[config.mk]
export PLATFORM = ihp-sg13g2
export DESIGN_NAME = ddr2_axi_req_queue_flat
export DESIGN_NICKNAME = d
export VERILOG_FILES = /design/src/rtl/ddr2_axi_req_queue_if.sv /design/src/rtl/ddr2_axi_req_queue.sv /design/src/flat_wrapper.sv
export SDC_FILE = /design/constraint.sdc
export NUM_CORES = 1
export LEC_CHECK = 0
export ABC_AREA = 1
export BUFFER_PORTS_ARGS = -buffer_cell sg13g2_buf_2
export CELL_PAD_IN_SITES_DETAIL_PLACEMENT = 1
export CELL_PAD_IN_SITES_GLOBAL_PLACEMENT = 1
export CORE_ASPECT_RATIO = 1.25
export CORE_UTILIZATION = 45
export DETAILED_ROUTE_END_ITERATION = 16
export GPL_TIMING_DRIVEN = 0
export PLACE_DENSITY = 0.88
export SYNTH_ARGS = -nofsm -noshare
export SYNTH_HDL_FRONTEND = slang
export SYNTH_SLANG_ARGS = --single-unit
[constraint.sdc]
create_clock -name ACLK -period 2.4 [get_ports ACLK]
set_input_delay 0.12 -clock ACLK [delete_from_list [all_inputs] [get_ports ACLK]]
set_output_delay 0.12 -clock ACLK [all_outputs]
set_load 0.05 [all_outputs]
[src/rtl/ddr2_axi_req_queue_if.sv]
//------------------------------------------------------------------------------
// ddr2_axi_req_queue_if : AXI slave and controller command/completion bundle
// Rev 1.0
//------------------------------------------------------------------------------
`default_nettype none

interface ddr2_axi_req_queue_if #(
  parameter int ADDR_WIDTH   = 28,
  parameter int DATA_WIDTH   = 32,
  parameter int AXI_ID_WIDTH = 4
);
  logic [AXI_ID_WIDTH-1:0]   S_AXI_AWID;
  logic [ADDR_WIDTH-1:0]     S_AXI_AWADDR;
  logic                      S_AXI_AWVALID;
  logic                      S_AXI_AWREADY;
  logic [DATA_WIDTH-1:0]     S_AXI_WDATA;
  logic [DATA_WIDTH/8-1:0]   S_AXI_WSTRB;
  logic                      S_AXI_WVALID;
  logic                      S_AXI_WREADY;
  logic [AXI_ID_WIDTH-1:0]   S_AXI_BID;
  logic [1:0]                S_AXI_BRESP;
  logic                      S_AXI_BVALID;
  logic                      S_AXI_BREADY;
  logic [AXI_ID_WIDTH-1:0]   S_AXI_ARID;
  logic [ADDR_WIDTH-1:0]     S_AXI_ARADDR;
  logic                      S_AXI_ARVALID;
  logic                      S_AXI_ARREADY;
  logic [AXI_ID_WIDTH-1:0]   S_AXI_RID;
  logic [DATA_WIDTH-1:0]     S_AXI_RDATA;
  logic [1:0]                S_AXI_RRESP;
  logic                      S_AXI_RVALID;
  logic                      S_AXI_RREADY;
  logic                      cmd_valid;
  logic                      cmd_ready;
  logic                      cmd_write;
  logic [ADDR_WIDTH-1:0]     cmd_addr;
  logic [DATA_WIDTH-1:0]     cmd_wdata;
  logic [DATA_WIDTH/8-1:0]   cmd_wstrb;
  logic                      cpl_valid;
  logic                      cpl_ready;
  logic [DATA_WIDTH-1:0]     cpl_rdata;
  logic                      cpl_error;

  // Queue side: AXI slave towards the host, command master towards the controller
  modport slave (
    input  S_AXI_AWID, S_AXI_AWADDR, S_AXI_AWVALID, S_AXI_WDATA, S_AXI_WSTRB, S_AXI_WVALID,
    input  S_AXI_BREADY, S_AXI_ARID, S_AXI_ARADDR, S_AXI_ARVALID, S_AXI_RREADY,
    output S_AXI_AWREADY, S_AXI_WREADY, S_AXI_BID, S_AXI_BRESP, S_AXI_BVALID,
    output S_AXI_ARREADY, S_AXI_RID, S_AXI_RDATA, S_AXI_RRESP, S_AXI_RVALID,
    output cmd_valid, cmd_write, cmd_addr, cmd_wdata, cmd_wstrb, cpl_ready,
    input  cmd_ready, cpl_valid, cpl_rdata, cpl_error
  );

  modport master (
    output S_AXI_AWID, S_AXI_AWADDR, S_AXI_AWVALID, S_AXI_WDATA, S_AXI_WSTRB, S_AXI_WVALID,
    output S_AXI_BREADY, S_AXI_ARID, S_AXI_ARADDR, S_AXI_ARVALID, S_AXI_RREADY,
    input  S_AXI_AWREADY, S_AXI_WREADY, S_AXI_BID, S_AXI_BRESP, S_AXI_BVALID,
    input  S_AXI_ARREADY, S_AXI_RID, S_AXI_RDATA, S_AXI_RRESP, S_AXI_RVALID,
    input  cmd_valid, cmd_write, cmd_addr, cmd_wdata, cmd_wstrb, cpl_ready,
    output cmd_ready, cpl_valid, cpl_rdata, cpl_error
  );
endinterface

`default_nettype wire

[src/rtl/ddr2_axi_req_queue.sv]
//------------------------------------------------------------------------------
// ddr2_axi_req_queue : AXI request arbiter with command FIFO and in-order completion
// Rev 1.0
//------------------------------------------------------------------------------
`default_nettype none

module ddr2_axi_req_queue #(
  parameter int unsigned ADDR_WIDTH   = 28,
  parameter int unsigned DATA_WIDTH   = 32,
  parameter int unsigned AXI_ID_WIDTH = 4,
  parameter int unsigned DEPTH        = 4
) (
  input  wire logic           ACLK,
  input  wire logic           ARESETN,
  ddr2_axi_req_queue_if.slave bus
);

  localparam int unsigned C_IDX_W  = $clog2(DEPTH);
  localparam int unsigned C_PTR_W  = C_IDX_W + 1;
  localparam int unsigned C_STRB_W = DATA_WIDTH / 8;
  localparam int unsigned C_CMD_W  = 1 + ADDR_WIDTH + DATA_WIDTH + C_STRB_W;
  localparam int unsigned C_ORD_W  = 1 + AXI_ID_WIDTH;

  logic [C_CMD_W-1:0]      cmd_mem_q [DEPTH];
  logic [C_ORD_W-1:0]      ord_mem_q [DEPTH];
  logic [C_PTR_W-1:0]      cmd_wptr_q, cmd_rptr_q, ord_wptr_q, ord_rptr_q;
  logic                    last_wr_q;
  logic                    bvalid_q, bvalid_d, rvalid_q, rvalid_d;
  logic [AXI_ID_WIDTH-1:0] bid_q, bid_d, rid_q, rid_d;
  logic [1:0]              bresp_q, bresp_d, rresp_q, rresp_d;
  logic [DATA_WIDTH-1:0]   rdata_q, rdata_d;

  logic                    w_cmd_empty, w_ord_empty, w_room;
  logic [C_PTR_W-1:0]      w_outstanding;
  logic                    w_wr_req, w_rd_req, w_grant_wr, w_grant_rd, w_accept;
  logic                    w_cmd_pop, w_cpl_ready, w_cpl_fire;
  logic [C_CMD_W-1:0]      w_cmd_in, w_cmd_head;
  logic [C_ORD_W-1:0]      w_ord_in, w_ord_head;
  logic [1:0]              w_resp;

  // The order FIFO holds exactly the outstanding requests, so its fill level is the count
  assign w_cmd_empty   = (cmd_wptr_q == cmd_rptr_q);
  assign w_ord_empty   = (ord_wptr_q == ord_rptr_q);
  assign w_outstanding = ord_wptr_q - ord_rptr_q;
  assign w_room        = (w_outstanding < C_PTR_W'(DEPTH));

  assign w_wr_req   = bus.S_AXI_AWVALID & bus.S_AXI_WVALID;
  assign w_rd_req   = bus.S_AXI_ARVALID;
  assign w_grant_wr = ARESETN & w_room & w_wr_req & (~w_rd_req | ~last_wr_q);
  assign w_grant_rd = ARESETN & w_room & w_rd_req & (~w_wr_req | last_wr_q);
  assign w_accept   = w_grant_wr | w_grant_rd;

  assign w_cmd_in = w_grant_wr ? {1'b1, bus.S_AXI_AWADDR, bus.S_AXI_WDATA, bus.S_AXI_WSTRB}
                               : {1'b0, bus.S_AXI_ARADDR, {DATA_WIDTH{1'b0}}, {C_STRB_W{1'b0}}};
  assign w_ord_in = w_grant_wr ? {1'b1, bus.S_AXI_AWID} : {1'b0, bus.S_AXI_ARID};

  assign w_cmd_head  = cmd_mem_q[cmd_rptr_q[C_IDX_W-1:0]];
  assign w_ord_head  = ord_mem_q[ord_rptr_q[C_IDX_W-1:0]];
  assign w_cmd_pop   = ~w_cmd_empty & bus.cmd_ready;
  assign w_cpl_ready = ~bvalid_q & ~rvalid_q;
  assign w_cpl_fire  = bus.cpl_valid & w_cpl_ready & ~w_ord_empty;
  assign w_resp      = bus.cpl_error ? 2'b10 : 2'b00;

  always_ff @(posedge ACLK) begin
    if (w_accept) begin
      cmd_mem_q[cmd_wptr_q[C_IDX_W-1:0]] <= w_cmd_in;
      ord_mem_q[ord_wptr_q[C_IDX_W-1:0]] <= w_ord_in;
    end
  end

  always_comb begin
    bvalid_d = bvalid_q;
    bid_d    = bid_q;
    bresp_d  = bresp_q;
    rvalid_d = rvalid_q;
    rid_d    = rid_q;
    rresp_d  = rresp_q;
    rdata_d  = rdata_q;
    if (bvalid_q && bus.S_AXI_BREADY) bvalid_d = 1'b0;
    if (rvalid_q && bus.S_AXI_RREADY) rvalid_d = 1'b0;
    // A completion only fires with both channels idle, so it never races a clear
    if (w_cpl_fire) begin
      if (w_ord_head[C_ORD_W-1]) begin
        bvalid_d = 1'b1;
        bid_d    = w_ord_head[AXI_ID_WIDTH-1:0];
        bresp_d  = w_resp;
      end else begin
        rvalid_d = 1'b1;
        rid_d    = w_ord_head[AXI_ID_WIDTH-1:0];
        rresp_d  = w_resp;
        rdata_d  = bus.cpl_rdata;
      end
    end
  end

  always_ff @(posedge ACLK or negedge ARESETN) begin
    if (!ARESETN) begin
      cmd_wptr_q <= '0;
      cmd_rptr_q <= '0;
      ord_wptr_q <= '0;
      ord_rptr_q <= '0;
      last_wr_q  <= 1'b0;
      bvalid_q   <= 1'b0;
      bid_q      <= '0;
      bresp_q    <= '0;
      rvalid_q   <= 1'b0;
      rid_q      <= '0;
      rresp_q    <= '0;
      rdata_q    <= '0;
    end else begin
      if (w_accept) begin
        cmd_wptr_q <= cmd_wptr_q + C_PTR_W'(1);
        ord_wptr_q <= ord_wptr_q + C_PTR_W'(1);
        last_wr_q  <= w_grant_wr;
      end
      if (w_cmd_pop)  cmd_rptr_q <= cmd_rptr_q + C_PTR_W'(1);
      if (w_cpl_fire) ord_rptr_q <= ord_rptr_q + C_PTR_W'(1);
      bvalid_q <= bvalid_d;
      bid_q    <= bid_d;
      bresp_q  <= bresp_d;
      rvalid_q <= rvalid_d;
      rid_q    <= rid_d;
      rresp_q  <= rresp_d;
      rdata_q  <= rdata_d;
    end
  end

  assign bus.S_AXI_AWREADY = w_grant_wr;
  assign bus.S_AXI_WREADY  = w_grant_wr;
  assign bus.S_AXI_ARREADY = w_grant_rd;
  assign bus.S_AXI_BVALID  = bvalid_q;
  assign bus.S_AXI_BID     = bid_q;
  assign bus.S_AXI_BRESP   = bresp_q;
  assign bus.S_AXI_RVALID  = rvalid_q;
  assign bus.S_AXI_RID     = rid_q;
  assign bus.S_AXI_RRESP   = rresp_q;
  assign bus.S_AXI_RDATA   = rdata_q;
  assign bus.cpl_ready     = w_cpl_ready;
  assign bus.cmd_valid     = ~w_cmd_empty;
  // Payload is zeroed when empty so the unreset storage never leaks out
  assign {bus.cmd_write, bus.cmd_addr, bus.cmd_wdata, bus.cmd_wstrb} =
      w_cmd_empty ? '0 : w_cmd_head;

endmodule

`default_nettype wire

[src/flat_wrapper.sv]
// flat-port wrapper written by rule: the top's interface ports become plain ports
module ddr2_axi_req_queue_flat 
#(
  parameter int unsigned ADDR_WIDTH   = 28,
  parameter int unsigned DATA_WIDTH   = 32,
  parameter int unsigned AXI_ID_WIDTH = 4,
  parameter int unsigned DEPTH        = 4
)
  (ACLK, ARESETN, bus_S_AXI_AWID, bus_S_AXI_AWADDR, bus_S_AXI_AWVALID, bus_S_AXI_WDATA, bus_S_AXI_WSTRB, bus_S_AXI_WVALID, bus_S_AXI_BREADY, bus_S_AXI_ARID, bus_S_AXI_ARADDR, bus_S_AXI_ARVALID, bus_S_AXI_RREADY, bus_S_AXI_AWREADY, bus_S_AXI_WREADY, bus_S_AXI_BID, bus_S_AXI_BRESP, bus_S_AXI_BVALID, bus_S_AXI_ARREADY, bus_S_AXI_RID, bus_S_AXI_RDATA, bus_S_AXI_RRESP, bus_S_AXI_RVALID, bus_cmd_valid, bus_cmd_write, bus_cmd_addr, bus_cmd_wdata, bus_cmd_wstrb, bus_cpl_ready, bus_cmd_ready, bus_cpl_valid, bus_cpl_rdata, bus_cpl_error);
  ddr2_axi_req_queue_if #(.ADDR_WIDTH(ADDR_WIDTH), .DATA_WIDTH(DATA_WIDTH), .AXI_ID_WIDTH(AXI_ID_WIDTH)) bus_i ();
  input  wire logic ACLK;
  input  wire logic ARESETN;
  input wire logic [$bits(bus_i.S_AXI_AWID)-1:0] bus_S_AXI_AWID;
  input wire logic [$bits(bus_i.S_AXI_AWADDR)-1:0] bus_S_AXI_AWADDR;
  input wire logic [$bits(bus_i.S_AXI_AWVALID)-1:0] bus_S_AXI_AWVALID;
  input wire logic [$bits(bus_i.S_AXI_WDATA)-1:0] bus_S_AXI_WDATA;
  input wire logic [$bits(bus_i.S_AXI_WSTRB)-1:0] bus_S_AXI_WSTRB;
  input wire logic [$bits(bus_i.S_AXI_WVALID)-1:0] bus_S_AXI_WVALID;
  input wire logic [$bits(bus_i.S_AXI_BREADY)-1:0] bus_S_AXI_BREADY;
  input wire logic [$bits(bus_i.S_AXI_ARID)-1:0] bus_S_AXI_ARID;
  input wire logic [$bits(bus_i.S_AXI_ARADDR)-1:0] bus_S_AXI_ARADDR;
  input wire logic [$bits(bus_i.S_AXI_ARVALID)-1:0] bus_S_AXI_ARVALID;
  input wire logic [$bits(bus_i.S_AXI_RREADY)-1:0] bus_S_AXI_RREADY;
  output wire logic [$bits(bus_i.S_AXI_AWREADY)-1:0] bus_S_AXI_AWREADY;
  output wire logic [$bits(bus_i.S_AXI_WREADY)-1:0] bus_S_AXI_WREADY;
  output wire logic [$bits(bus_i.S_AXI_BID)-1:0] bus_S_AXI_BID;
  output wire logic [$bits(bus_i.S_AXI_BRESP)-1:0] bus_S_AXI_BRESP;
  output wire logic [$bits(bus_i.S_AXI_BVALID)-1:0] bus_S_AXI_BVALID;
  output wire logic [$bits(bus_i.S_AXI_ARREADY)-1:0] bus_S_AXI_ARREADY;
  output wire logic [$bits(bus_i.S_AXI_RID)-1:0] bus_S_AXI_RID;
  output wire logic [$bits(bus_i.S_AXI_RDATA)-1:0] bus_S_AXI_RDATA;
  output wire logic [$bits(bus_i.S_AXI_RRESP)-1:0] bus_S_AXI_RRESP;
  output wire logic [$bits(bus_i.S_AXI_RVALID)-1:0] bus_S_AXI_RVALID;
  output wire logic [$bits(bus_i.cmd_valid)-1:0] bus_cmd_valid;
  output wire logic [$bits(bus_i.cmd_write)-1:0] bus_cmd_write;
  output wire logic [$bits(bus_i.cmd_addr)-1:0] bus_cmd_addr;
  output wire logic [$bits(bus_i.cmd_wdata)-1:0] bus_cmd_wdata;
  output wire logic [$bits(bus_i.cmd_wstrb)-1:0] bus_cmd_wstrb;
  output wire logic [$bits(bus_i.cpl_ready)-1:0] bus_cpl_ready;
  input wire logic [$bits(bus_i.cmd_ready)-1:0] bus_cmd_ready;
  input wire logic [$bits(bus_i.cpl_valid)-1:0] bus_cpl_valid;
  input wire logic [$bits(bus_i.cpl_rdata)-1:0] bus_cpl_rdata;
  input wire logic [$bits(bus_i.cpl_error)-1:0] bus_cpl_error;
  assign bus_i.S_AXI_AWID = bus_S_AXI_AWID;
  assign bus_i.S_AXI_AWADDR = bus_S_AXI_AWADDR;
  assign bus_i.S_AXI_AWVALID = bus_S_AXI_AWVALID;
  assign bus_i.S_AXI_WDATA = bus_S_AXI_WDATA;
  assign bus_i.S_AXI_WSTRB = bus_S_AXI_WSTRB;
  assign bus_i.S_AXI_WVALID = bus_S_AXI_WVALID;
  assign bus_i.S_AXI_BREADY = bus_S_AXI_BREADY;
  assign bus_i.S_AXI_ARID = bus_S_AXI_ARID;
  assign bus_i.S_AXI_ARADDR = bus_S_AXI_ARADDR;
  assign bus_i.S_AXI_ARVALID = bus_S_AXI_ARVALID;
  assign bus_i.S_AXI_RREADY = bus_S_AXI_RREADY;
  assign bus_S_AXI_AWREADY = bus_i.S_AXI_AWREADY;
  assign bus_S_AXI_WREADY = bus_i.S_AXI_WREADY;
  assign bus_S_AXI_BID = bus_i.S_AXI_BID;
  assign bus_S_AXI_BRESP = bus_i.S_AXI_BRESP;
  assign bus_S_AXI_BVALID = bus_i.S_AXI_BVALID;
  assign bus_S_AXI_ARREADY = bus_i.S_AXI_ARREADY;
  assign bus_S_AXI_RID = bus_i.S_AXI_RID;
  assign bus_S_AXI_RDATA = bus_i.S_AXI_RDATA;
  assign bus_S_AXI_RRESP = bus_i.S_AXI_RRESP;
  assign bus_S_AXI_RVALID = bus_i.S_AXI_RVALID;
  assign bus_cmd_valid = bus_i.cmd_valid;
  assign bus_cmd_write = bus_i.cmd_write;
  assign bus_cmd_addr = bus_i.cmd_addr;
  assign bus_cmd_wdata = bus_i.cmd_wdata;
  assign bus_cmd_wstrb = bus_i.cmd_wstrb;
  assign bus_cpl_ready = bus_i.cpl_ready;
  assign bus_i.cmd_ready = bus_cmd_ready;
  assign bus_i.cpl_valid = bus_cpl_valid;
  assign bus_i.cpl_rdata = bus_cpl_rdata;
  assign bus_i.cpl_error = bus_cpl_error;
  ddr2_axi_req_queue #(.ADDR_WIDTH(ADDR_WIDTH), .DATA_WIDTH(DATA_WIDTH), .AXI_ID_WIDTH(AXI_ID_WIDTH), .DEPTH(DEPTH)) u_core (.ACLK(ACLK), .ARESETN(ARESETN), .bus(bus_i));
endmodule
[ihp-sg13g2_excerpts/config.mk]
# Some lines of ihp-sg13g2/config.mk
# A value set with ?= is a default, which the design's own settings replace.
export DONT_USE_CELLS += \
sg13g2_lgcp_1 \
sg13g2_sighold \
sg13g2_slgcp_1 \
sg13g2_dfrbp_2
export IO_PLACER_V ?= Metal2
export IO_PLACER_H ?= Metal3
export CORE_MARGIN ?= 17.5
export PLACE_DENSITY ?= 0.65
export MIN_ROUTING_LAYER    ?= Metal2
export MAX_ROUTING_LAYER    ?= Metal5
[ihp-sg13g2_excerpts/tech.lef]
# Some lines of ihp-sg13g2/lef/sg13g2_tech.lef
LAYER Metal2
  TYPE ROUTING ;
  DIRECTION VERTICAL ;
  PITCH 0.48 ;
  WIDTH 0.20 ;
END Metal2
LAYER Metal3
  TYPE ROUTING ;
  DIRECTION HORIZONTAL ;
  PITCH 0.42 ;
  WIDTH 0.20 ;
END Metal3
LAYER Metal4
  TYPE ROUTING ;
  DIRECTION VERTICAL ;
  PITCH 0.48 ;
  WIDTH 0.20 ;
END Metal4
LAYER Metal5
  TYPE ROUTING ;
  DIRECTION HORIZONTAL ;
  PITCH 0.42 ;
  WIDTH 0.20 ;
END Metal5
# Some lines of ihp-sg13g2/lef/sg13g2_stdcell.lef
SITE CoreSite
  CLASS CORE ;
  SIZE 0.48 BY 3.78 ;
END CoreSite
[ihp-sg13g2_excerpts/setRC.tcl]
# Some lines of ihp-sg13g2/setRC.tcl
# kohm/um and pF/um, for estimates until the routed wires are extracted.
set_layer_rc -layer Metal2 -resistance 2.53519E-03 -capacitance 1.69121E-04
set_layer_rc -layer Metal3 -resistance 1.54329E-03 -capacitance 1.82832E-04
set_layer_rc -layer Metal4 -resistance 6.31424E-04 -capacitance 1.66454E-04
set_layer_rc -layer Metal5 -resistance 6.84051E-04 -capacitance 8.57431E-05
set_wire_rc -signal -resistance 2.07259E-03 -capacitance 1.73072E-04
set_wire_rc -clock -resistance 2.48603E-03 -capacitance 1.44812E-04
[ihp-sg13g2_excerpts/cells.lib]
/* Excerpt of the cell library that the flow read, with its values unchanged. Cells: for some kinds
   of gate, the type with the most total area after synthesis of run 1. It also covers part of the
   worst setup path after synthesis of run 1. Some of that path's arcs have their delay table, in
   full. Further tables are examples, with their first few index points only. Other cells,
   attributes and tables are omitted. */
/* ihp-sg13g2/lib/sg13g2_stdcell_typ_1p20V_25C.lib */
library (sg13g2_stdcell_typ_1p20V_25C) {
  delay_model : table_lookup;
  capacitive_load_unit (1,pf);
  leakage_power_unit : "1pW";
  time_unit : "1ns";
  voltage_unit : "1V";
  nom_temperature : 25;
  nom_voltage : 1.2;
  operating_conditions (sg13g2_stdcell_typ_1p20V_25C) {
    process : 1;
    temperature : 25;
    voltage : 1.2;
  }
  power_lut_template (POWER_7x7ds1) {
    variable_1 : input_transition_time;
    variable_2 : total_output_net_capacitance;
  }
  lu_table_template (TIMING_DELAY_7x7ds1) {
    variable_1 : input_net_transition;
    variable_2 : total_output_net_capacitance;
  }
  power_lut_template (passive_POWER_7x1ds1) {
    variable_1 : input_transition_time;
  }
  cell (sg13g2_a221oi_1) {
    area : 14.5152;
    cell_leakage_power : 157.856;
    pin (Y) {
      direction : "output";
      function : "!((A1*A2)+(B1*B2)+C1)";
    }
    pin (A1) {
      direction : "input";
      capacitance : 0.00296655;
    }
    pin (A2) {
      direction : "input";
      capacitance : 0.00300247;
    }
    pin (B1) {
      direction : "input";
      capacitance : 0.00292453;
    }
    pin (B2) {
      direction : "input";
      capacitance : 0.00302059;
    }
    pin (C1) {
      direction : "input";
      capacitance : 0.0028559;
    }
  }
  cell (sg13g2_buf_1) {
    area : 7.2576;
    pin (X) {
      direction : "output";
      function : "A";
      timing () {
        related_pin : "A";
        timing_sense : positive_unate;
        timing_type : combinational;
        cell_rise (TIMING_DELAY_7x7ds1) {
          index_1 ("0.0186, 0.0966, 0.174, 0.3294, 0.6408, 1.263, 2.5074");
          index_2 ("0.001, 0.0234, 0.039, 0.0648, 0.108, 0.18, 0.3");
          values ( \
            "0.0497009, 0.115315, 0.158891, 0.230819, 0.350969, 0.551218, 0.884669", \
            "0.0829743, 0.149228, 0.192875, 0.26469, 0.385024, 0.585176, 0.91895", \
            "0.103788, 0.170779, 0.214343, 0.286279, 0.406452, 0.606907, 0.940268", \
            "0.132908, 0.202704, 0.246186, 0.317797, 0.437829, 0.63809, 0.971759", \
            "0.172056, 0.249008, 0.292117, 0.363637, 0.483223, 0.683356, 1.01661", \
            "0.224761, 0.315172, 0.358203, 0.429152, 0.5489, 0.747993, 1.08054", \
            "0.295565, 0.406667, 0.45348, 0.525325, 0.64542, 0.845755, 1.1786" \
          );
        }
      }
    }
    pin (A) {
      direction : "input";
      capacitance : 0.00226339;
    }
  }
  cell (sg13g2_dfrbpq_1) {
    area : 48.9888;
    cell_leakage_power : 510.516;
    pin (Q) {
      direction : "output";
      function : "IQ";
    }
    pin (CLK) {
      direction : "input";
      capacitance : 0.00276968;
      internal_power () {
        rise_power (passive_POWER_7x1ds1) {
          index_1 ("0.0186, 0.0966");
          values ( \
            "0.0110468, 0.0106605" \
          );
        }
      }
    }
    pin (D) {
      direction : "input";
      capacitance : 0.00141962;
    }
    pin (RESET_B) {
      direction : "input";
      capacitance : 0.00508666;
    }
    ff (IQ,IQN) {
      clear : "RESET_B'";
      clocked_on : "CLK";
      next_state : "D";
    }
  }
  cell (sg13g2_inv_1) {
    area : 5.4432;
    cell_leakage_power : 63.0032;
    pin (Y) {
      direction : "output";
      function : "!(A)";
      timing () {
        related_pin : "A";
        timing_sense : negative_unate;
        timing_type : combinational;
        cell_rise (TIMING_DELAY_7x7ds1) {
          index_1 ("0.0186, 0.0966, 0.174, 0.3294, 0.6408, 1.263, 2.5074");
          index_2 ("0.001, 0.0234, 0.039, 0.0648, 0.108, 0.18, 0.3");
          values ( \
            "0.0205647, 0.0848969, 0.128137, 0.199515, 0.318905, 0.518173, 0.849492", \
            "0.0398334, 0.127379, 0.172342, 0.243951, 0.363448, 0.563548, 0.894211", \
            "0.0494593, 0.16103, 0.211237, 0.285953, 0.405855, 0.604919, 0.93662", \
            "0.06145, 0.213087, 0.276414, 0.363301, 0.491278, 0.693125, 1.02497", \
            "0.0755205, 0.288689, 0.374069, 0.487653, 0.64212, 0.86334, 1.20383", \
            "0.0904964, 0.386189, 0.508826, 0.663145, 0.869187, 1.1435, 1.52963", \
            "0.103076, 0.507299, 0.680755, 0.904929, 1.19043, 1.56201, 2.05537" \
          );
        }
      }
    }
    pin (A) {
      direction : "input";
      capacitance : 0.00286745;
    }
  }
  cell (sg13g2_nand2_1) {
    area : 7.2576;
    cell_leakage_power : 81.2456;
    pin (Y) {
      direction : "output";
      function : "!(A*B)";
      internal_power () {
        related_pin : "B";
        rise_power (POWER_7x7ds1) {
          index_1 ("0.0186, 0.0966");
          index_2 ("0.001, 0.0234");
          values ( \
            "0.00191815, 0.00206323", \
            "0.00176814, 0.00192937" \
          );
        }
      }
    }
    pin (A) {
      direction : "input";
      capacitance : 0.00288593;
    }
    pin (B) {
      direction : "input";
      capacitance : 0.00297812;
    }
  }
  cell (sg13g2_nand3_1) {
    area : 9.072;
    pin (Y) {
      direction : "output";
      function : "!(A*B*C)";
      timing () {
        related_pin : "C";
        timing_sense : negative_unate;
        timing_type : combinational;
        cell_fall (TIMING_DELAY_7x7ds1) {
          index_1 ("0.0186, 0.0966, 0.174, 0.3294, 0.6408, 1.263, 2.5074");
          index_2 ("0.001, 0.0234, 0.039, 0.0648, 0.108, 0.18, 0.3");
          values ( \
            "0.0571511, 0.192513, 0.285443, 0.439264, 0.696317, 1.12471, 1.839", \
            "0.0828929, 0.223763, 0.317191, 0.471129, 0.728545, 1.15743, 1.87152", \
            "0.099889, 0.250183, 0.344842, 0.499122, 0.756678, 1.18554, 1.8998", \
            "0.123249, 0.295429, 0.395541, 0.55316, 0.811579, 1.24064, 1.95658", \
            "0.153729, 0.37037, 0.482429, 0.65214, 0.919915, 1.35218, 2.06685", \
            "0.191117, 0.4857, 0.621321, 0.817591, 1.11162, 1.56554, 2.29138", \
            "0.248953, 0.650458, 0.832689, 1.07665, 1.42319, 1.93123, 2.70611" \
          );
        }
      }
    }
    pin (A) {
      direction : "input";
      capacitance : 0.00287977;
    }
    pin (B) {
      direction : "input";
      capacitance : 0.00300949;
    }
    pin (C) {
      direction : "input";
      capacitance : 0.00297917;
    }
  }
  cell (sg13g2_o21ai_1) {
    area : 9.072;
    cell_leakage_power : 126.64;
    pin (Y) {
      direction : "output";
      function : "!((A1+A2)*B1)";
    }
    pin (A1) {
      direction : "input";
      capacitance : 0.00337155;
    }
    pin (A2) {
      direction : "input";
      capacitance : 0.0033406;
    }
    pin (B1) {
      direction : "input";
      capacitance : 0.00320963;
    }
  }
}
# The excerpt's cells in the synthesized netlist of run 1
synth_cells_by_type:
  columns: ["cell_type", "count", "area_um2"]
  rows:
  - ["dfrbpq_1", 337, 16509.2]
  - ["nand2_1", 927, 6727.8]
  - ["a221oi_1", 70, 1016.1]
  - ["o21ai_1", 111, 1007.0]
  - ["inv_1", 120, 653.2]
  - ["buf_1", 83, 602.4]
  - ["nand3_1", 5, 45.4]
  - ["types not in the excerpt (20)", 365, 3897.3]
  - ["total", 2018, 30458.3]

# Cell delays on the worst setup path before layout of run 1
# OpenSTA, ideal clock, no wires.
synth_launch:
  kind: "register to output"
  launch_clock_arrival_ns: 0.0000
synth_arcs:
  columns: ["cell_type", "arc", "edges", "in_slew_ns", "fanout", "output_load_pF", "cell_delay_ns"]
  rows:
  - ["dfrbpq_1", "CLK->Q", "rise->rise", 0.0000, 1, 0.0023, 0.1511]
  - ["buf_1", "A->X", "rise->rise", 0.0221, 10, 0.0271, 0.1272]
  - ["xnor2_1", "B->Y", "rise->rise", 0.1186, 1, 0.0031, 0.1128]
  - ["nand3_1", "C->Y", "rise->fall", 0.0722, 3, 0.0557, 0.4067]
  - ["inv_1", "A->Y", "fall->rise", 0.4659, 2, 0.0046, 0.0962]
  - ["buf_1", "A->X", "rise->rise", 0.0912, 10, 0.0265, 0.1556]
  - ["buf_1", "A->X", "rise->rise", 0.1166, 10, 0.0301, 0.1736]
  - ["nor2_1", "A->Y", "rise->fall", 0.1312, 1, 0.0500, 0.2047]
synth_capture:
  arrival_ns: 1.4279
  required_time_ns: 2.2800
  path_slack_ns: 0.8521

==> results.yml, run 1 <==
drt:
  drt_iter0_markers: 857
  wl_metal3_um: 35300
  via_per_inst: 5.77
  wire_per_inst_um: 31.5
  metal4_length_um: 3760
  drt-metal2-wl_um: 48000
  drt-pass1-iter-count: 5
  wirelength_um: 87000
  num_vias: 15900
  ant_nets: 0
  drc: 0
place:
  placed_cells: 2690
  dp_hpwl_um: 67700
  placed_area_mm2: 0.0358
  io_buffers: 255
  globalplace.congestion: 0.564
synthesis:
  synth-seq-cells: 337
  ys.flop_type: "dfrbpq_1"
  synth_warnings: 1
  synth_common_cells: "nand2_1, dfrbpq_1, inv_1"
  yosysTopAreaCellShare_pct: 54.2
  syn_area_per_cell_um2: 15.1
  syn_inst: 2018
  netlist_top_cells_area: "dfrbpq_1, nand2_1, a221oi_1"
  synth_top_area_cell: "dfrbpq_1"
  synth.distinct_cells: 27
  synth_area_mm2: 0.0305
  synth.most_common_cell: "nand2_1"
  seq_area_frac_synth_pct: 54.2
critical_path:
  reg2regPathDepth: 15
  reg2reg_from: "u_core.ord_wptr_q[1]"
  critPathBufInv: 7
  r2r_setup_slack_ns: 0.23
  cp-start-kind: "flip-flop"
  path_cells: "buf_1, nand2_1, inv_1, buf_1, buf_2, buf_1, buf_1, a221oi_1, nor2_1, buf_2"
  cpMostUsedCell: "buf_1"
  path_max_fanout: 8
  endpoint_kind: "output port"
  path_delay_family: "buffers and inverters"
  worstSetupPathType: "reg2out"
  required_ns: 2.28
  crit_arrival_ns: 2.11
  r2r_end: "u_core.cmd_mem_q[2][63]"
  slowest_delay_ns: 0.25
  slowest_stage: "buf_1"
cts:
  cts_max_level: 3
  cts_tree: "done"
  clk_pin_slew_ns: 0.03
  clkLatencyLatePin_ns: 0.28
  cts_buffer_depth: 3
  clockRootBuffer: "buf_16"
  cts.sinks: 337
  numCtsBuffers: 52
sta:
  rsz0062_at_grt: "false"
  fin_crit_ns: 2.23
  worst_pin_slew_ns: 0.309
  timing.final.crit_share_pct: 93.1
  finalHoldViolCount: 0
  drv_fanout: 0
  slew_violations: 0
  finClkSkew_ns: 0.00763
  finalSetupViolCount: 0
  slew_headroom_pct: 87.7
  clock.fmax_mhz: 447
cells_and_area:
  drive_above_1_share_pct: 17.1
  fin_cells: 2765
  area_growth_pct: 27.1
  n_antenna_cell: 0
  final_nets: 2902
  utilization_pct: 58.0
  nFillCells: 4690
  post-route-cell-area_mm2: 0.0387
pwr:
  pwr-share-comb_pct: 36.3
  power_frac_seq_pct: 43.9
  clkPwrFrac_pct: 19.8
  switchingPower_mw: 9.47
  power_density_mw_per_mm2: 687
  intPower_mw: 17.1
  power_leakage_nw: 1670
  swShare_pct: 35.6
  peakVddDrop_uv: 19200
grt:
  track_usage_pct: 12.9
  grt_overflow: 0
  grt_pass1_wl_um: 129000
  grt_max_degree: 9
  grt_pass1_vias: 16400
  antenna_found_initial: 0
hold_path:
  hold_end: "u_core.bus.S_AXI_RDATA[22]"
  min_from: "bus_cpl_rdata[22]"
  hold_path.class: "in2reg"
  min_path_cells: 3
die:
  initial_utilization_pct: 45.6
  dieArea_mm2: 0.0872
  core_mm2: 0.0667
  nWellTaps: 0
  die_w_um: 268
  die_h_um: 326
  ioPinCount: 258
  rows: 76
run:
  cap_violations: 0
outcome:
  status: "finished, final reports clean"
logic make-up (layout without fill, tap and decap cells):
family / count (synthesis) / count (layout) / share of synthesized area (%)
AO/OA/AOI/OAI: 262 / 262 / 9.10
XOR/XNOR: 10 / 10 / 0.477
flip-flops: 337 / 337 / 54.2
AND/OR/NAND/NOR: 1144 / 1144 / 29.0
buffers and inverters: 263 / 730 / 7.20
other: 2 / 282 / 0.0477
layer usage:
metal | share of wire (%) | up-vias | track usage (%)
Metal1 | - | 7886 | -
Metal5 | 0.0011 | - | 0
Metal2 | 55 | 7588 | 34.2
Metal3 | 41 | 471 | 18.4
Metal4 | 4.3 | 2 | 0.605
worst min-delay path, delay by kind of cell:
kind | cells | cell delay, ns
AO/OA/AOI/OAI | 1 | 0.07
buffers and inverters | 2 | 0.09
power by group through the flow:
stage          Sequential (mW)  Clock [mW]  Combinational [mW]
2_1_floorplan             12.0           0                5.37
3_3_place_gp              11.6           0                8.60
3_5_place_dp              11.7           0                9.44
4_1_cts                   11.6        5.28                9.62
5_1_grt                   11.8        5.49                10.5
6_report                  11.7        5.27                9.65
worst max-delay path by stage:
stage | start | to | slack [ns] | cells past startpoint
global route | u_core.cmd_rptr_q[1] | bus_cmd_wdata[22] | 0.003 | 10
global placement | ARESETN | u_core.cmd_mem_q[0][47] | 0.27 | 9
CTS | u_core.cmd_rptr_q[1] | bus_cmd_addr[1] | 0.0008 | 10
finish | u_core.cmd_rptr_q[1] | bus_cmd_wdata[22] | 0.17 | 10
detailed placement | bus_S_AXI_WVALID | u_core.cmd_mem_q[2][54] | -0.07 | 16
floorplan | u_core.cmd_rptr_q[0] | bus_cmd_addr[0] | 0.85 | 7
per-stage QoR:
stage	power, mW	hold slack [ns]	TNS, ns	worst slack [ns]
3_5_place_dp	21.1	0.261	-1.04	-0.0738
3_3_place_gp	20.2	0.257	0	0.275
6_report	26.6	0.0447	0	0.165
2_1_floorplan	17.4	0.194	0	0.852
5_1_grt	27.8	0.00356	0	0.00333
4_1_cts	26.6	0.000642	0	0.000846
flip-flops by register name (all words and copies together) (netlist names), 3 cells and up:
signal / flops
u_core.ord_wptr_q: 3
u_core.cmd_mem_q: 260
u_core.ord_rptr_q: 3
u_core.bus.S_AXI_RDATA: 32
u_core.ord_mem_q: 20
u_core.bus.S_AXI_RID: 4
u_core.cmd_rptr_q: 3
u_core.cmd_wptr_q: 3
u_core.bus.S_AXI_BID: 4
cells in the final DEF, fill, tap and decap left out, types with 46 or more instances in the layout:
cell type	instances
buf_2	277
buf_1	209
nand2_1	927
nand2_2	46
buf_16	60
nor2_1	84
dfrbpq_1	337
o21ai_1	111
a221oi_1	70
tiehi	280
a21oi_1	78
inv_1	121
area by class of cell:
cell class,count,area (um2),share of cell area [%]
Clock inverter,1,5.44,0.0141
Clock buffer,58,2630,6.80
Multi-Input combinational cell,1416,11700,30.3
Timing Repair Buffer,408,3580,9.25
Tie cell,282,2050,5.29
Inverter,125,693,1.79
Sequential cell,337,16500,42.7
Buffer,138,1500,3.87
what timing repair did:
action | in CTS | in global routing
setup buffers | 1 | 1
hold buffers | 13 | 1
resized for setup | 6 | 6
endpoints found under the hold margin | 13 | 1
pin swaps | 1 | 0
endpoints found under the setup margin | 57 | 58
Note: power is estimated with default switching activity, not from simulation.
==> inputs of run 2 (changes only) <==
--- a/config.mk
+++ b/config.mk
@@ -10,10 +10,10 @@
 export CELL_PAD_IN_SITES_DETAIL_PLACEMENT = 1
 export CELL_PAD_IN_SITES_GLOBAL_PLACEMENT = 1
 export CORE_ASPECT_RATIO = 1.25
-export CORE_UTILIZATION = 45
+export CORE_UTILIZATION = 49
 export DETAILED_ROUTE_END_ITERATION = 16
 export GPL_TIMING_DRIVEN = 0
-export PLACE_DENSITY = 0.88
+export PLACE_DENSITY = 0.94
 export SYNTH_ARGS = -nofsm -noshare
 export SYNTH_HDL_FRONTEND = slang
 export SYNTH_SLANG_ARGS = --single-unit
==> run 2 against run 1 <==
Compared with the run above: via count is 8.9% higher; flip-flop and latch count stayed put; critical path depth is 1 higher; critical path type unchanged; largest power group unchanged.
==> results.yml, run 2 (synthesis gave the netlist of run 1 again) <==
pwr:
  power_leakage_nw: 1330
  power_density_mw_per_mm2: 692
  peakVddDrop_uv: 33200
  fin_total_pwr_mw: 26.9
sta:
  hold_ws_ns: 0.0270
  finalSetupViolCount: 0
  finalHoldViolCount: 0
  worst_pin_slew_ns: 0.329
  slew_violations: 0
  timing.final.crit_share_pct: 98.6
  drv_fanout: 0
  rsz0062_at_grt: "true"
  slew_headroom_pct: 86.9
  setup_ws_ns: 0.0324
  finClkSkew_ns: 0.0146
  fin_tns_setup_ns: 0
  fin_crit_ns: 2.37
  clock.fmax_mhz: 422
drt:
  drc: 0
  via_per_inst: 6.24
  wire_per_inst_um: 35.7
  ant_nets: 0
  num_vias: 17400
  wirelength_um: 99400
  drt_iter0_markers: 1219
  drt-pass1-iter-count: 5
cts:
  clockRootBuffer: "buf_8"
  cts_buffer_depth: 3
  cts_tree: "done"
  cts_max_level: 3
  numCtsBuffers: 52
  cts.sinks: 337
  clk_pin_slew_ns: 0.03
  clkLatencyLatePin_ns: 0.34
grt:
  grt_pass1_vias: 17400
  grt_pass1_wl_um: 145000
  antenna_found_initial: 0
  grt_overflow: 0
  grt_max_degree: 11
  track_usage_pct: 15.8
critical_path:
  required_ns: 2.28
  cp-start-kind: "flip-flop"
  reg2regPathDepth: 15
  crit_arrival_ns: 2.25
  endpoint_kind: "output port"
  path_max_fanout: 8
  worstSetupPathType: "reg2out"
die:
  die_w_um: 258
  nWellTaps: 0
  core_mm2: 0.0615
  initial_utilization_pct: 49.6
  dieArea_mm2: 0.0809
  ioPinCount: 258
  die_h_um: 314
  rows: 73
place:
  placed_area_mm2: 0.0358
  placed_cells: 2689
  dp_hpwl_um: 67400
  globalplace.congestion: 0.496
  pre_cts_ws_ns: -0.139
  io_buffers: 255
cells_and_area:
  utilization_pct: 63.4
  drive_above_1_share_pct: 17.8
  area_growth_pct: 27.8
  largest_reg_flops: 260
  n_antenna_cell: 0
  post-route-cell-area_mm2: 0.0389
  mostFrequentLayoutCells: "nand2_1, dfrbpq_1, buf_2"
  final_nets: 2922
  final_common_cell: "nand2_1"
  fin_cells: 2785
outcome:
  status: "finished, final reports clean"
run:
  cap_violations: 0
hold_path:
  hold_path.class: "in2reg"
  min_path_cells: 3
[run 2: cell types whose count changed in the layout (fill, tap and decap cells not counted), sizes merged]
cell,previous run,this run
dlygate4sd3,14,34
[run 2: final timing paths]
path	from	endpoint	slack (ns)
max	u_core.cmd_rptr_q[0]	bus_cmd_addr[9]	0.03
min	bus_cmd_ready	u_core.cmd_rptr_q[0]	0.03
max reg2reg	u_core.ord_wptr_q[1]	u_core.cmd_mem_q[0][62]	0.20
min reg2reg	u_core.cmd_mem_q[3][19]	u_core.cmd_mem_q[3][19]	0.29
max in group asynchronous	ARESETN	u_core.bus.S_AXI_RDATA[11]	1.22
min in group asynchronous	ARESETN	u_core.bus.S_AXI_RDATA[12]	0.11
[run 2: routing by layer]
layer   share of wire, %  wire length, um  GRT usage (%)  vias up
Metal1                 -                -              -     7919
Metal2                53            53100           42.2     8528
Metal3                38            37800           21.2      916
Metal4               8.6             8540           1.86        4
Metal5             0.051               51              0        -
[run 2: layout make-up]
type	instances	area (um2)
Inverter	125	693
Clock inverter	1	5.44
Sequential cell	337	16500
Multi-Input combinational cell	1416	11800
Fill cell	4173	22500
Tie cell	282	2050
Timing Repair Buffer	428	3980
Buffer	138	1500
Clock buffer	58	2430
[run 2: repair_timing]
item,CTS,global route
hold buffers,34,0
hold endpoints to repair,34,0
pin swaps,1,0
setup buffers,1,0
resized for setup,14,30
endpoints found under the setup margin,69,67
[run 2: power breakdown]
part,switching [mW],internal (mW),total (mW)
Combinational,7.26,2.83,10.1
Clock,1.83,3.23,5.06
Sequential,0.904,10.9,11.8
[run 2: worst max-delay path: stages, from the launching register on]
cell and delay, ns:
dfrbpq_1 0.17, buf_1 0.13, buf_2 0.18, nand2_1 0.08, inv_1 0.06, buf_1 0.18
buf_4 0.22, buf_1 0.16, buf_2 0.20, a221oi_1 0.14, nor2_1 0.17, buf_2 0.20
==> inputs of run 3 (changes only) <==
==> constraint.sdc (replaced) <==
create_clock -name ACLK -period 2.4 [get_ports ACLK]
set_input_delay 0.12 -clock ACLK [delete_from_list [all_inputs] [get_ports ACLK]]
set_output_delay 0.12 -clock ACLK [all_outputs]
set_load 0.005 [all_outputs]
==> run 3 against run 2 <==
Compared with the run above: count of clock-buffer cells in the layout did not move; clock skew shrank 0.00072 ns; clock power hardly changed; maximum frequency increased by 1.3%; cell area fell by 0.19%; register-to-register slack worse by 0.04 ns; combinational power is 21% lower; sequential share of layout area up 0.081 points; setup slack improved by 0.030 ns; via count decreased by 0.79%; non-clock buffer count did not move; first-iteration DRC count increased by 12%; largest cell class unchanged; largest power group unchanged.
==> results.yml, run 3 (synthesis gave the netlist of run 1 again) <==
cells_and_area:
  nFillCells: 4204
  utilization_pct: 63.2
  area_growth_pct: 27.6
  final_nets: 2922
  largest_reg_flops: 260
  fin_cells: 2785
  mostFrequentLayoutCells: "nand2_1, dfrbpq_1, buf_2"
  drive_above_1_share_pct: 17.3
  final_common_cell: "nand2_1"
  n_antenna_cell: 0
pwr:
  peakVddDrop_uv: 13500
  power_frac_seq_pct: 47.6
  power_density_mw_per_mm2: 637
  fin_total_pwr_mw: 24.8
  pwr-share-comb_pct: 32.1
  swShare_pct: 32.1
  switchingPower_mw: 7.94
  power_leakage_nw: 1320
  clkPwrFrac_pct: 20.4
  intPower_mw: 16.8
drt:
  ant_nets: 0
  wire_per_inst_um: 35.4
  drc: 0
  drt-pass1-iter-count: 5
  via_per_inst: 6.19
  drt_iter0_markers: 1369
  wirelength_um: 98700
  num_vias: 17200
grt:
  antenna_found_initial: 0
  grt_max_degree: 11
  grt_pass1_vias: 17300
  track_usage_pct: 15.5
  grt_pass1_wl_um: 142000
  grt_overflow: 0
cts:
  cts_max_level: 3
  cts_buffer_depth: 3
  clkLatencyLatePin_ns: 0.33
  numCtsBuffers: 52
  cts.sinks: 337
  clk_pin_slew_ns: 0.03
  clockRootBuffer: "buf_8"
  cts_tree: "done"
place:
  globalplace.congestion: 0.496
  pre_cts_ws_ns: -0.139
  placed_cells: 2689
  io_buffers: 255
  dp_hpwl_um: 67400
sta:
  fin_tns_setup_ns: 0
  finalSetupViolCount: 0
  timing.final.crit_share_pct: 97.4
  slew_headroom_pct: 87.2
  worst_pin_slew_ns: 0.321
  setup_ws_ns: 0.0627
  fin_crit_ns: 2.34
  finClkSkew_ns: 0.0139
  clock.fmax_mhz: 428
  drv_fanout: 0
  slew_violations: 0
  finalHoldViolCount: 0
die:
  rows: 73
  die_w_um: 258
  dieArea_mm2: 0.0809
  ioPinCount: 258
  core_mm2: 0.0615
  die_h_um: 314
  nWellTaps: 0
  initial_utilization_pct: 49.6
critical_path:
  required_ns: 2.28
  slowest_stage: "buf_4"
  slowest_delay_ns: 0.21
  cp-start-kind: "flip-flop"
  path_cells: "buf_1, buf_2, nand2_1, inv_1, buf_1, buf_4, buf_1, buf_2, a221oi_1, nor2_1, buf_2"
  worstSetupPathType: "reg2out"
  path_delay_family: "buffers and inverters"
  path_max_fanout: 8
  endpoint_kind: "output port"
  crit_arrival_ns: 2.22
  critPathBufInv: 8
run:
  cap_violations: 0
hold_path:
  hold_path.class: "in2reg"
outcome:
  status: "finished, final reports clean"
[run 3: final timing paths]
path	from	to	slack (ns)	cells past startpoint
worst max-delay path	u_core.cmd_rptr_q[0]	bus_cmd_addr[3]	0.06	11
worst min-delay path	bus_cpl_rdata[4]	u_core.bus.S_AXI_RDATA[4]	0.05	3
worst max register to register	u_core.ord_wptr_q[1]	u_core.cmd_mem_q[2][48]	0.16	15
worst min register to register	u_core.cmd_mem_q[3][19]	u_core.cmd_mem_q[3][19]	0.29	2
max in group asynchronous	ARESETN	u_core.bus.S_AXI_RDATA[11]	1.20	6
min in group asynchronous	ARESETN	u_core.bus.S_AXI_RDATA[12]	0.11	2
[run 3: layout make-up]
type	count	area, um2	share of cell area [%]
flip-flops and latches	337	16500	42.5
multi-input cells	1416	11700	30.2
repair buffers	428	3930	10.1
clock buffers	58	2430	6.27
tie cells	282	2050	5.27
plain buffers	138	1500	3.86
inverters	125	693	1.78
clock inverters	1	5.44	0.0140
[run 3: power groups by stage]
stage	sequential, mW	clock [mW]	combinational (mW)
after floorplan	11.5	0	3.88
after global placement	11.6	0	6.49
after detailed placement	11.7	0	7.35
after CTS	11.7	4.95	7.65
after global routing	11.9	5.21	8.69
final	11.8	5.04	7.94
[run 3: worst reg2reg max path, stage by stage, from the launching register on]
cell and delay, ns:
dfrbpq_1 0.24, inv_2 0.06, nor2_1 0.10, a21oi_2 0.07, nor2_1 0.15, nor2_1 0.09, o21ai_1 0.14, buf_4 0.20
buf_1 0.23, nor2_2 0.09, buf_8 0.09, buf_2 0.18, buf_16 0.13, buf_2 0.16, nand2_2 0.07, nand2_2 0.10
[run 3: through the flow]
stage,hold WS [ns],instance area [um2]
after floorplan,0.194,32500
after global placement,0.255,34800
after CTS,0.0112,38800
after global routing,0.0104,38900
after detailed placement,0.268,35800
final,0.0457,38900
[run 3: repair_timing]
item,in CTS,in global routing
setup buffers,1,0
hold endpoints to repair,34,0
gates resized for setup,9,15
hold buffers,34,0
cloned,0,0
pin swaps,1,0
setup endpoints to repair,61,62
[run 3: routing by layer]
metal	track usage [%]	vias to the layer above	wire [um]
Metal1	-	7913	-
Metal2	41.5	8378	51900
Metal3	20.7	927	37400
Metal4	2.00	11	9350
Metal5	0	-	31
